==> src/rtl/lse_simd_pkg.sv <==
// Shared SIMD mode encoding and lane geometry helpers for the LSE result path.
package lse_simd_pkg;

  typedef enum logic [1:0] {
    SIMD_24B  = 2'b00,
    SIMD_2X12 = 2'b01,
    SIMD_4X6  = 2'b10,
    SIMD_RSVD = 2'b11
  } simd_mode_e;

  localparam int unsigned SIMD_MAX_LANES = 4;

  function automatic logic [2:0] simd_lanes(input simd_mode_e mode);
    case (mode)
      SIMD_2X12: simd_lanes = 3'd2;
      SIMD_4X6:  simd_lanes = 3'd4;
      default:   simd_lanes = 3'd1;
    endcase
  endfunction

  // Lane width for a packed word of dw bits (reserved mode treated as one full-width lane).
  function automatic int unsigned simd_lane_width(input simd_mode_e mode, input int unsigned dw = 24);
    case (mode)
      SIMD_2X12: simd_lane_width = dw / 2;
      SIMD_4X6:  simd_lane_width = dw / 4;
      default:   simd_lane_width = dw;
    endcase
  endfunction

endpackage

==> src/rtl/simd_word_fifo.sv <==
// First-word-fall-through synchronous FIFO; the head entry is visible combinationally.
module simd_word_fifo #(
  parameter int WIDTH = 26,
  parameter int DEPTH = 4
) (
  input  logic                       clk,
  input  logic                       rst_n,
  input  logic                       push,
  input  logic [WIDTH-1:0]           push_data,
  input  logic                       pop,
  output logic [WIDTH-1:0]           head_data,
  output logic [$clog2(DEPTH):0]     count,
  output logic                       full
);
  localparam int PW = $clog2(DEPTH);

  logic [WIDTH-1:0] mem [DEPTH];
  logic [PW-1:0]    wr_ptr_q, wr_ptr_d;
  logic [PW-1:0]    rd_ptr_q, rd_ptr_d;
  logic [PW:0]      count_q, count_d;

  always_comb begin
    wr_ptr_d = wr_ptr_q;
    rd_ptr_d = rd_ptr_q;
    count_d  = count_q;
    // DEPTH is a power of two, so pointer overflow is the wrap-around
    if (push) wr_ptr_d = wr_ptr_q + PW'(1);
    if (pop)  rd_ptr_d = rd_ptr_q + PW'(1);
    case ({push, pop})
      2'b10:   count_d = count_q + (PW+1)'(1);
      2'b01:   count_d = count_q - (PW+1)'(1);
      default: count_d = count_q;
    endcase
  end

  always_ff @(posedge clk or negedge rst_n) begin
    if (!rst_n) begin
      wr_ptr_q <= '0;
      rd_ptr_q <= '0;
      count_q  <= '0;
    end else begin
      wr_ptr_q <= wr_ptr_d;
      rd_ptr_q <= rd_ptr_d;
      count_q  <= count_d;
    end
  end

  always_ff @(posedge clk) begin
    if (push) mem[wr_ptr_q] <= push_data;
  end

  assign head_data = mem[rd_ptr_q];
  assign count     = count_q;
  assign full      = (count_q == (PW+1)'(DEPTH));

endmodule

==> src/rtl/lse_simd_result_unpacker.sv <==
// Buffers packed LSE results with their SIMD mode and replays them one zero-extended lane per handshake.
module lse_simd_result_unpacker
  import lse_simd_pkg::*;
#(
  parameter int DATA_WIDTH = 24,
  parameter int FIFO_DEPTH = 4
) (
  input  logic                          clk,
  input  logic                          rst_n,
  input  logic                          in_valid,
  input  logic [DATA_WIDTH-1:0]         in_data,
  input  logic [1:0]                    in_mode,
  output logic                          out_valid,
  input  logic                          out_ready,
  output logic [DATA_WIDTH-1:0]         out_data,
  output logic [1:0]                    out_lane,
  output logic                          out_last,
  output logic [1:0]                    out_mode,
  output logic [$clog2(FIFO_DEPTH):0]   fifo_count,
  output logic                          fifo_full,
  output logic                          overflow,
  output logic                          bad_mode,
  input  logic                          clear_err
);
  localparam int QW = DATA_WIDTH / 4;
  localparam int HW = DATA_WIDTH / 2;

  logic [DATA_WIDTH+1:0] head;
  logic [DATA_WIDTH-1:0] head_data;
  simd_mode_e            head_mode;
  logic [1:0]            lane_q, lane_d;
  logic [1:0]            last_lane;
  logic                  push_req, push, pop, handshake, is_last;
  logic                  overflow_q, overflow_d, bad_mode_q, bad_mode_d;
  logic [DATA_WIDTH-1:0] lane_data;
  logic [DATA_WIDTH-1:0] quarter_lane [4];
  logic [DATA_WIDTH-1:0] half_lane [2];

  simd_word_fifo #(
    .WIDTH (DATA_WIDTH + 2),
    .DEPTH (FIFO_DEPTH)
  ) u_fifo (
    .clk       (clk),
    .rst_n     (rst_n),
    .push      (push),
    .push_data ({in_mode, in_data}),
    .pop       (pop),
    .head_data (head),
    .count     (fifo_count),
    .full      (fifo_full)
  );

  assign head_data = head[DATA_WIDTH-1:0];
  assign head_mode = simd_mode_e'(head[DATA_WIDTH+1:DATA_WIDTH]);
  assign out_valid = (fifo_count != '0);

  generate
    for (genvar gi = 0; gi < 4; gi++) begin : g_quarter
      assign quarter_lane[gi] = {{(DATA_WIDTH-QW){1'b0}}, head_data[gi*QW +: QW]};
    end
    for (genvar gi = 0; gi < 2; gi++) begin : g_half
      assign half_lane[gi] = {{(DATA_WIDTH-HW){1'b0}}, head_data[gi*HW +: HW]};
    end
  endgenerate

  always_comb begin
    lane_data = head_data;
    case (head_mode)
      SIMD_2X12: lane_data = half_lane[lane_q[0]];
      SIMD_4X6:  lane_data = quarter_lane[lane_q];
      default:   lane_data = head_data;
    endcase
  end

  assign last_lane = 2'(simd_lanes(head_mode) - 3'd1);
  assign is_last   = (lane_q == last_lane);
  assign handshake = out_valid && out_ready;
  assign pop       = handshake && is_last;
  assign push_req  = in_valid && (in_mode != SIMD_RSVD);
  // A full FIFO still takes the word when the head retires in the same cycle
  assign push      = push_req && (!fifo_full || pop);

  // Memory contents are not reset, so gate the lane view with out_valid
  assign out_data = out_valid ? lane_data : '0;
  assign out_lane = out_valid ? lane_q : 2'd0;
  assign out_last = out_valid && is_last;
  assign out_mode = out_valid ? head_mode : 2'd0;

  always_comb begin
    lane_d     = lane_q;
    overflow_d = overflow_q | (push_req && !push);
    bad_mode_d = bad_mode_q | (in_valid && (in_mode == SIMD_RSVD));
    if (handshake) lane_d = is_last ? 2'd0 : lane_q + 2'd1;
    if (clear_err) begin
      overflow_d = 1'b0;
      bad_mode_d = 1'b0;
    end
  end

  always_ff @(posedge clk or negedge rst_n) begin
    if (!rst_n) begin
      lane_q     <= 2'd0;
      overflow_q <= 1'b0;
      bad_mode_q <= 1'b0;
    end else begin
      lane_q     <= lane_d;
      overflow_q <= overflow_d;
      bad_mode_q <= bad_mode_d;
    end
  end

  assign overflow = overflow_q;
  assign bad_mode = bad_mode_q;

endmodule

==> config.mk <==
export PLATFORM = ihp-sg13g2
export DESIGN_NAME = lse_simd_result_unpacker
export DESIGN_NICKNAME = d
export VERILOG_FILES = /design/src/rtl/lse_simd_pkg.sv /design/src/rtl/simd_word_fifo.sv /design/src/rtl/lse_simd_result_unpacker.sv
export SDC_FILE = /design/constraint.sdc
export NUM_CORES = 1
export LEC_CHECK = 0
export BUFFER_PORTS_ARGS = -buffer_cell sg13g2_buf_2
export CORE_ASPECT_RATIO = 0.8
export CORE_MARGIN = 20
export CORE_UTILIZATION = 58
export CTS_CLUSTER_DIAMETER = 30
export DETAILED_ROUTE_END_ITERATION = 12
export GPL_TIMING_DRIVEN = 1
export PLACE_DENSITY = 0.92
export SLEW_MARGIN = 10
export SYNTH_ARGS = -nofsm -noshare
export SYNTH_HDL_FRONTEND = slang
export SYNTH_SLANG_ARGS = --single-unit
==> constraint.sdc <==
create_clock -name clk -period 2 [get_ports clk]
set_input_delay 0.1 -clock clk [delete_from_list [all_inputs] [get_ports clk]]
set_output_delay 0.1 -clock clk [all_outputs]
set_load 0.01 [all_outputs]
After elaboration in Yosys (flattened, before gate mapping). Memories as Yosys holds them, arrays and structs flattened. Index checks and enable logic that the tools add are counted.

Equality and inequality tests: 8. Reduce and logical (&&, ||, !) cells: 12. Add/subtract/negate cells: 6. Order comparisons: 2. Muxes and demuxes: 17. Bitwise logic cells: 4.

Operators by type and width (number): $mux W24 (5); $bmux W24 S2 (1); $pmux W24 S2 (1); $mux W12 (1); $logic_and A1 B1 Y1 (7); $add A2 B1 Y2 const B (3); $eq A2 B2 Y1 const B (3); $mux W2 (3); $pmux W3 S2 (1); $eq A2 B1 Y1 const B (2); $mux W1 (4); $pmux W2 S2 (1); $add A3 B1 Y3 const B (1); $eq A3 B3 Y1 const B (1); $ge A3 B3 Y1 const B (1); $not A2 Y3 (1); $reduce_bool A3 Y1 (1); $sub A3 B1 Y3 const B (1); $eq A2 B2 Y1 (1); $ge A2 B2 Y1 const B (1); $logic_not A1 Y1 (2); $ne A2 B2 Y1 const B (1); $not A1 Y2 (1); $or A1 B1 Y1 (2); other kinds (3) (3).

Logic and storage cells: 56. Bits of input ports: 31. Memory bits (writable): 104. Memories: 1. Output and inout bits: 36. Register bits after elaboration: 11.

Memory list: u_fifo.mem (depth 4, width 26, read ports 1, clocked after Yosys merged registers in 0, write ports 1, RTL line simd_word_fifo.sv:17) `logic [WIDTH-1:0] mem [DEPTH];`.

Longest topological paths before layout. Gate-level depths: netlist of the first run. An unclocked memory read counts as a cell.

Depth in word-level cells: 12. Mapped depth: 13. Mapped depth without buffers: 7.

Modules after synthesis. A second synthesis of the first run with hierarchy kept.

Cell total of the unflattened synthesis: 417. Area, all modules: 10410.5 um^2.

Modules (own cells, without submodules): simd_word_fifo (sequential area each 5437.8 um^2, area an instance 8968.5 um^2, times used 1, cells each 285); lse_simd_result_unpacker (sequential area each 196.0 um^2, area an instance 1442.0 um^2, times used 1, cells each 132).

Worst setup path after synthesis of the first run. OpenSTA, ideal clock, no wires.

Kind: reg-to-reg. Start: reg u_fifo.rd_ptr_q[0]. End: mem u_fifo.mem[1][25]. Setup time: 122 ps. Period minus slack after synthesis: 1582 ps. Path buffers: 5. Data arrival time: 1461 ps. Data required time: 1878 ps. Stages on the path, launching flop included: 12. Setup slack: 418 ps. Cell sequence: dfrbpq_1 -> buf_8 -> mux4_1 -> xor2_1 -> nor4_1 -> a221oi_1 -> buf_2 -> buf_8 -> a21oi_2 -> buf_8 -> buf_8 -> mux2_1.

Word-level cells in the longest chain between the ends: 10. Elaborated cells on any way between the ends: 11. Classes of those cells: add/sub: 1; eq/ne: 3; mux: 3; reduce/logical: 3; memory: 1.

RTL lines: start, declared (RTL line simd_word_fifo.sv:19) `logic [PW-1:0] rd_ptr_q, rd_ptr_d;`; start signal, assigned (RTL line simd_word_fifo.sv:43) `rd_ptr_q <= rd_ptr_d;`; $mem_v2 Z4 W26 *; $eq A2 B2 Y1 / $eq A2 B1 Y1 (equally long branches) (RTL line lse_simd_pkg.sv:14) `case (mode)`; $pmux W2 S2 * (RTL line lse_simd_pkg.sv:14); $sub A2 B1 Y2 * (RTL line lse_simd_result_unpacker.sv:75) `assign last_lane = 2'(simd_lanes(head_mode) - 3'd1);`; $eq A2 B2 Y1 * (RTL line lse_simd_result_unpacker.sv:76) `assign is_last = (lane_q == last_lane);`; $logic_and A1 B1 Y1 * (RTL line lse_simd_result_unpacker.sv:78) `assign pop = handshake && is_last;`; $logic_or A1 B1 Y1 * (RTL line lse_simd_result_unpacker.sv:81) `assign push = push_req && (!fifo_full || pop);`; $logic_and A1 B1 Y1 * (RTL line lse_simd_result_unpacker.sv:81); $mux W1 * (RTL line simd_word_fifo.sv:49) `if (push) mem[wr_ptr_q] <= push_data;`; $mux W1 (implied by the code) * (RTL line simd_word_fifo.sv:49); end, declared (RTL line simd_word_fifo.sv:17).

Mark *: on every way between the ends. The rest lies on a longest branch, timed or not.

Final worst setup path of the first run.
Start: reg u_fifo.rd_ptr_q[0]. End: out out_data[5].

Word-level cells in the longest chain between the ends: 6. Elaborated cells on any way between the ends: 11. Classes of those cells: eq/ne: 2; mux: 8; memory: 1.

RTL lines: $mem_v2 Z4 W26 *; $bmux W24 S2 / $mux W12 (equally long branches) (RTL line lse_simd_result_unpacker.sv:70, lse_simd_result_unpacker.sv:69); $mux W24 (on tied branches) (2 in a row) (RTL line lse_simd_result_unpacker.sv:70, lse_simd_result_unpacker.sv:69); $pmux W24 S2 * (RTL line lse_simd_result_unpacker.sv:68) `case (head_mode)`; $mux W24 * (RTL line lse_simd_result_unpacker.sv:84) `assign out_data = out_valid ? lane_data : '0;`; end, declared (RTL line lse_simd_result_unpacker.sv:15) `output logic [DATA_WIDTH-1:0] out_data,`.

Mark *: on every way between the ends. The rest lies on a longest branch, timed or not. The select of a mux whose other input is x is not followed.

==> results of run 1 <==
worst reg2reg max path: stages (launching register included):
cell and delay, ns:
sg13g2_dfrbpq_2 0.22, sg13g2_mux4_1 0.28, sg13g2_xor2_1 0.16, sg13g2_nor4_2 0.16, sg13g2_a221oi_1 0.06, sg13g2_buf_1 0.16
sg13g2_a21oi_1 0.16, sg13g2_buf_2 0.13, sg13g2_buf_2 0.17, sg13g2_mux2_1 0.19
how the worst min path moves through the flow:
| stage | from | slack [ns] | end | cells past startpoint |
|---|---|---|---|---|
| 3_5_place_dp | clear_err | 0.22 | overflow | 2 |
| 3_3_place_gp | clear_err | 0.22 | overflow | 2 |
| 4_1_cts | in_mode[0] | 0.001 | u_fifo.mem[2][24] | 2 |
| 6_report | in_mode[0] | 0.02 | u_fifo.mem[2][24] | 2 |
| 5_1_grt | in_mode[0] | 0.003 | u_fifo.mem[0][24] | 2 |
| 2_1_floorplan | clear_err | 0.15 | bad_mode | 1 |
registers in the layout (all words and copies together), names as in the netlist:
name             count
bad_mode             1
lane_q               2
overflow             1
u_fifo.count         3
u_fifo.mem         104
u_fifo.rd_ptr_q      2
u_fifo.wr_ptr_q      2
cells by family (layout without fill, tap and decap cells):
kind of cell,after synthesis,count (layout),share of synthesized area
compound gates,34,34,0.03272
xor+xnor,8,8,0.01115
buf+inv,38,209,0.04950
flops,115,115,0.5412
mux,142,142,0.3088
other cells,1,104,0.0006971
simple gates,67,67,0.05595
timing repair:
action / CTS / global route
hold endpoints to repair: 105 / 0
hold buffers: 29 / 0
gates cloned: 0 / 0
endpoints found under the setup margin: 14 / 103
pin swaps: 0 / 2
setup buffers: 0 / 8
resized for setup: 11 / 14
cell type report:
cell class	instances	area, sq um
clock buffers	49	1504
repair buffers	142	1560
multi-input cells	251	4269
flip-flops and latches	115	5636
fillers	548	3101
clock inverters	13	70.76
tie cells	104	754.8
inverters	5	32.66
per-layer routing:
layer / vias to the layer above / wire length, microns
Metal2: 1891 / 11100
Metal1: 2046 / -
Metal5: - / 35
Metal4: 2 / 1041
Metal3: 133 / 8981
cells in the final DEF (no fill, tap or decap):
| master | netlist | final |
|---|---|---|
| sg13g2_dlygate4sd3_1 | 0 | 29 |
| sg13g2_xor2_1 | 3 | 3 |
| sg13g2_nor2b_1 | 2 | 2 |
| sg13g2_buf_16 | 1 | 16 |
| sg13g2_buf_4 | 4 | 10 |
| sg13g2_nor3_2 | 1 | 1 |
| sg13g2_nand3b_1 | 2 | 2 |
| sg13g2_inv_1 | 4 | 17 |
| sg13g2_xnor2_1 | 5 | 5 |
| sg13g2_a22oi_1 | 12 | 12 |
| sg13g2_a21oi_2 | 1 | 1 |
| sg13g2_nand2_1 | 16 | 16 |
| sg13g2_nor2_1 | 14 | 13 |
| sg13g2_buf_8 | 10 | 36 |
| sg13g2_nand2b_1 | 4 | 4 |
| sg13g2_a21oi_1 | 16 | 16 |
| sg13g2_dfrbpq_2 | 0 | 1 |
| sg13g2_a221oi_1 | 1 | 1 |
| sg13g2_nand3_1 | 5 | 5 |
| sg13g2_nand4_1 | 2 | 2 |
| sg13g2_and2_1 | 17 | 17 |
| sg13g2_or3_1 | 1 | 1 |
| sg13g2_buf_1 | 11 | 20 |
| sg13g2_inv_4 | 1 | 1 |
| sg13g2_and3_1 | 1 | 1 |
| sg13g2_mux4_1 | 32 | 32 |
| sg13g2_o21ai_1 | 4 | 4 |
| sg13g2_tiehi | 1 | 104 |
| sg13g2_dfrbpq_1 | 115 | 114 |
| sg13g2_nor2_2 | 1 | 2 |
| sg13g2_buf_2 | 7 | 80 |
| sg13g2_nor4_2 | 0 | 1 |
| sg13g2_mux2_1 | 110 | 110 |
power groups by stage:
stage	combinational (mW)	clock, mW	sequential [mW]
finish	4.58	3.32	5.23
global route	4.89	3.47	5.32
CTS	4.48	3.34	5.23
detailed placement	4.35	0	5.23
global placement	4.23	0	5.17
floorplan	3.20	0	4.98
==> results.txt, run 1 <==
----------------------------------------------------
[Worst setup path]
  Startpoint-to-endpoint class of the critical path ... register to output port
  Buf/Inv on CP ... 4
  CP Cell Sequence ... mux4_1, inv_1, nor2_2, buf_1, nor2_2, buf_2, a22oi_1, a21oi_1, buf_2
  Kind of start point of the critical path ... register
  Delay of the slowest critical-path stage ... 0.28 ns
  Largest fanout on the critical path ... 8
  Launch point of the critical path ... u_fifo.rd_ptr_q[0]
  End of the worst register-to-register path ... u_fifo.mem[3][4]
  Crit path capture type ... output port
  Worst R2R Start ... u_fifo.rd_ptr_q[0]
  Worst-path cell with the longest stage delay ... sg13g2_mux4_1
  CP delay by family, top ... buffers and inverters
  Worst endpoint required time ... 1.90 ns
  Count of cells along the worst register-to-register path ... 9
  Critical path arrival ... 1.77 ns
  Slack of the worst reg-to-reg path ... 0.18 ns
  CP Capture Point ... out_data[5]
  Number of cells on the critical path ... 9

[Global routing]
  Pin count of the biggest net entering global routing ... 17
  GR Util All Layers ... 0.09424
  GR Layer Usage Metal2 ... 0.2411
  Wire length of the first global-routing pass ... 32,150 microns
  Via count of the first global-routing pass ... 4,295
  Initial antenna violation count ... 0
  Most Used Layer, Global Route ... Metal2
  Global routing Metal4 resource utilization ... 0.002922
  GR Metal3 Demand/Resource ... 0.1442
  Congestion Overflow GR ... 0

[Clock network]
  H-tree Lvls ... 5
  Number of buffers on the longest clock path ... 3
  Clock latency on the worst-skew pair ... 0.36 ns
  CTS tree ... built
  Clock Sink Count ... 115
  Root cell of the clock tree ... sg13g2_buf_8
  Number of buffers created by CTS ... 49
  Clock-pin transition on the worst setup and hold timing paths ... 0.02 ns

[Floorplanning]
  Initial standard-cell utilization of the core ... 0.6150
  Die boundary height ... 159.8 microns
  Horizontal extent of the die ... 189.8 microns
  Die area ... 30,340 sq um
  Core area ... 16,930 sq um
  Row Count ... 30
  I/O pin cnt ... 67
  Tap cells ... 0

[Yosys]
  Synth top area cells ... sg13g2_dfrbpq_1 (54%), sg13g2_mux2_1 (19%), sg13g2_mux4_1 (12%)
  Number of standard cells after synthesis ... 405
  Library cells used by synthesis ... 31
  Top post-synthesis cells by count ... sg13g2_dfrbpq_1 (115), sg13g2_mux2_1 (110), sg13g2_mux4_1 (32), sg13g2_and2_1 (17)
  Top FF cell, synth ... sg13g2_dfrbpq_1
  Cell area after synthesis ... 10,410 sq um
  Most frequent cell after synthesis ... sg13g2_dfrbpq_1
  Total number of yosys warnings ... 1
  Cell accounting for the most synthesized area ... sg13g2_dfrbpq_1
  Post-synthesis sequential element count ... 115
  Post-synth top area share ... 0.5412
  Syn avg cell area ... 25.71 sq um
  Post-synthesis sequential area ratio ... 0.5412

[Placed design]
  Placed Cells ... 580
  Post-placement worst setup slack ... 0.04599 ns
  Sum of net half-perimeters after detailed placement ... 15,090 microns
  Port-buffer cells ... 66
  Placement Cell Area ... 11,620 sq um
  Last weighted congestion value of the routability-driven placer ... 0.5177

[STA]
  Final total negative setup slack ... 0 ns
  RSZ-0062 raised after global routing ... no
  Pins over their fanout limit ... 1
  Least setup slack across all paths after layout ... 0.1336 ns
  Number of pins exceeding their max-slew limit in the final report ... 0
  Share of the clock period used by the worst path ... 0.9332
  Actual slew at the worst max-slew pin ... 0.3570 ns
  Final Hold Vio Count ... 0
  Worst clock skew on the final layout ... 0.007037 ns
  Post-route minimum period ... 1.866 ns
  F_max ... 535.8 MHz
  Worst slew margin relative to its limit ... 0.8576
  Hold slack final ... 0.01857 ns
  Final setup fails ... 0

[Pwr]
  Cell internal pwr ... 9.575 mW
  Combinational fraction of design power ... 0.348
  Sequential cell fraction of total power ... 0.398
  Share of power burned in the clock network ... 0.253
  Final Total Pwr ... 13.13 mW
  Power Density ... 949.7 nW/um^2
  Reported leakage power ... 332.3 nW
  Switching power share of the total ... 0.2708
  Peak VDD IR ... 0.01160 V
  Reported net switching power ... 3.556 mW

[Status]
  Failing checks ... fanout limit
  Run status ... finished, violations left

[Layout]
  Net count, final ... 699
  Post-route core utilization ... 0.8168
  Final non-filler cell area ... 13,830 sq um
  Fraction of final layout cells with drive strength greater than 1 ... 0.2194
  Diodes inserted ... 0
  Filler-free cell count of the finished design ... 679
  Syn-to-layout area delta ... 32.82%

[Run]
  Count of max-cap constraint violations ... 0

[Detailed routing]
  Routed len/inst ... 31.17 microns
  Wire length reported by the detailed router ... 21,160 microns
  Drt via density ... 5.997
  Pre-Repair DR Iteration Count ... 4
  Total number of vias ... 4,072
  Initial DRC count ... 190
  Final ANT Viol Nets ... 0
  DRC errors left ... 0

[Worst hold path]
  HP Class ... input pin to register

----------------------------------------------------
Power figures use the tool's default switching activity.
==> inputs of run 2 (changes only) <==
- SETUP_SLACK_MARGIN: not set -> 0.15
- SKIP_CTS_REPAIR_TIMING: not set -> 1
==> results.txt, run 2 (synthesis gave the netlist of run 1 again) <==
----------------------------------------------------
[Global routing]
  Wire length of the first global-routing pass ... 31,290 microns (-2.7%)
  Via count of the first global-routing pass ... 4,179 (-2.7%)
  GR Util All Layers ... 0.09225 (-0.001987)
  Pin count of the biggest net entering global routing ... 17 (unchanged)
  Initial antenna violation count ... 0 (unchanged)
  Congestion Overflow GR ... 0 (unchanged)

[STA]
  Post-route minimum period ... 1.844 ns (-0.02230 ns)
  Worst clock skew on the final layout ... 0.007419 ns (+0.0003825 ns)
  Actual slew at the worst max-slew pin ... 0.3411 ns (-0.01590 ns)
  Worst slew margin relative to its limit ... 0.8639 (+0.006340)
  Hold slack final ... 0.01778 ns (-0.0007943 ns)
  Pins over their fanout limit ... 1 (unchanged)
  RSZ-0062 raised after global routing ... no
  Final Hold Vio Count ... 0 (unchanged)
  F_max ... 542.3 MHz (+1.2%)
  Final setup fails ... 0 (unchanged)
  Number of pins exceeding their max-slew limit in the final report ... 0 (unchanged)
  Share of the clock period used by the worst path ... 0.9220 (-0.01115)

[Layout]
  Syn-to-layout area delta ... 34.65%
  Post-route core utilization ... 0.8281 (+0.01125)
  Largest register FFs ... 104 (unchanged)
  Fraction of final layout cells with drive strength greater than 1 ... 0.2219 (+0.002462)
  Top reg by flops ... u_fifo.mem
  Net count, final ... 714 (+2.1%)
  Most frequent cells in the layout ... sg13g2_dfrbpq_1 (113), sg13g2_mux2_1 (110), sg13g2_tiehi (104)
  Diodes inserted ... 0 (unchanged)
  Most common library cell in the layout ignoring fill and taps ... sg13g2_dfrbpq_1
  Filler-free cell count of the finished design ... 694 (+2.2%)

[Clock network]
  Clock Sink Count ... 115 (unchanged)
  Clock latency on the worst-skew pair ... 0.37 ns (about the same)
  Number of buffers created by CTS ... 49 (unchanged)
  Number of buffers on the longest clock path ... 3 (unchanged)
  CTS tree ... built
  Clock-pin transition on the worst setup and hold timing paths ... 0.02 ns (about the same)
  Root cell of the clock tree ... sg13g2_buf_8
  H-tree Lvls ... 5 (unchanged)

[Worst hold path]
  HP Class ... input pin to register
  Worst min-delay path startpoint ... in_mode[0]
  Worst hold path stage count ... 2 (unchanged)
  Endpoint, Worst Hold ... u_fifo.mem[2][24]

[Worst setup path]
  End of the worst register-to-register path ... u_fifo.mem[3][23]
  Worst R2R Start ... u_fifo.rd_ptr_q[0]
  Startpoint-to-endpoint class of the critical path ... register to register
  Worst endpoint required time ... 2.24 ns (+0.34 ns)
  Kind of start point of the critical path ... register
  Largest fanout on the critical path ... 7 (-1)
  Critical path arrival ... 2.09 ns (+0.32 ns)
  Slack of the worst reg-to-reg path ... 0.16 ns (-0.02 ns)
  Crit path capture type ... register
  Count of cells along the worst register-to-register path ... 9 (unchanged)

[Detailed routing]
  Routed len/inst ... 32.03 microns (+2.8%)
  Metal3 wirelength from detailed routing ... 9220 microns (+2.7%)
  Pre-Repair DR Iteration Count ... 5 (+1)
  Wire length reported by the detailed router ... 22,230 microns (+5.0%)
  Drt via density ... 6.226 (+3.8%)
  Metal4 wire length ... 1505 microns (+45%)
  Initial DRC count ... 244 (+28%)
  DRC errors left ... 0 (unchanged)
  Metal2 Routed Length ... 11,490 microns (+3.5%)
  Final ANT Viol Nets ... 0 (unchanged)
  Total number of vias ... 4,321 (+6.1%)

[Floorplanning]
  Initial standard-cell utilization of the core ... 0.6150 (unchanged)
  Tap cells ... 0 (unchanged)
  Die area ... 30,340 sq um (unchanged)
  Die boundary height ... 159.8 microns (unchanged)
  Row Count ... 30 (unchanged)
  Core area ... 16,930 sq um (unchanged)
  I/O pin cnt ... 67 (unchanged)
  Horizontal extent of the die ... 189.8 microns (unchanged)

[Run]
  Count of max-cap constraint violations ... 0 (unchanged)

[Placed design]
  Sum of net half-perimeters after detailed placement ... 15,090 microns (unchanged)
  Last weighted congestion value of the routability-driven placer ... 0.5177 (unchanged)
  Placed Cells ... 580 (unchanged)
  Port-buffer cells ... 66 (unchanged)

[Status]
  Failing checks ... fanout limit
  Run status ... finished, violations left

----------------------------------------------------
-- run 2: cell count changes in the layout (fill, tap and decap cells not counted), sizes merged --
cell  change
buf      +15
-- run 2: worst max-delay path, stage by stage, from the launching register on --
cell and delay, ns:
sg13g2_dfrbpq_2 0.23, sg13g2_mux4_1 0.31, sg13g2_xor2_1 0.16, sg13g2_nor4_2 0.16, sg13g2_a221oi_1 0.07, sg13g2_buf_2 0.15
sg13g2_a21oi_1 0.16, sg13g2_buf_2 0.14, sg13g2_buf_1 0.15, sg13g2_mux2_1 0.19
-- run 2: worst max path at each step --
stage                  startpoint                end  slack [ns]  depth (start not counted)
2_1_floorplan  u_fifo.rd_ptr_q[0]  u_fifo.mem[1][25]        0.42                         11
3_3_place_gp   u_fifo.rd_ptr_q[0]   u_fifo.mem[3][3]        0.09                          9
3_5_place_dp   u_fifo.rd_ptr_q[0]   u_fifo.mem[0][6]        0.05                          9
4_1_cts        u_fifo.rd_ptr_q[0]        out_data[0]       -0.25                          7
5_1_grt        u_fifo.rd_ptr_q[0]  u_fifo.mem[0][13]        0.08                          9
6_report       u_fifo.rd_ptr_q[0]  u_fifo.mem[3][23]        0.16                          9
-- run 2: per-layer routing --
metal | GRT usage | part of all wire | vias up
Metal1 | - | - | 2079
Metal5 | 0 | 0.00045 | -
Metal3 | 0.1439 | 0.41 | 194
Metal2 | 0.2331 | 0.52 | 2042
Metal4 | 0.002192 | 0.068 | 6
-- run 2: stage by stage --
step	setup WS, ns	setup TNS [ns]	instance area [sq um]
final	0.1559	0	14020
after global routing	0.08424	0	14020
after CTS	-0.2481	-1.846	13200
after detailed placement	0.04599	0	11620
after global placement	0.09497	0	11620
after floorplan	0.4176	0	11160
-- run 2: final cells by class --
| class | count | area, sq um |
|---|---|---|
| Fill cell | 517 | 2910 |
| Clock buffer | 49 | 1504 |
| Sequential cell | 115 | 5637 |
| Tie cell | 104 | 754.8 |
| Inverter | 5 | 32.66 |
| Timing Repair Buffer | 157 | 1740 |
| Multi-Input combinational cell | 251 | 4278 |
| Clock inverter | 13 | 70.76 |
Power of run 2 is not shown: default switching activity piles up to over one toggle a cycle in this logic, so the estimate is an artifact.
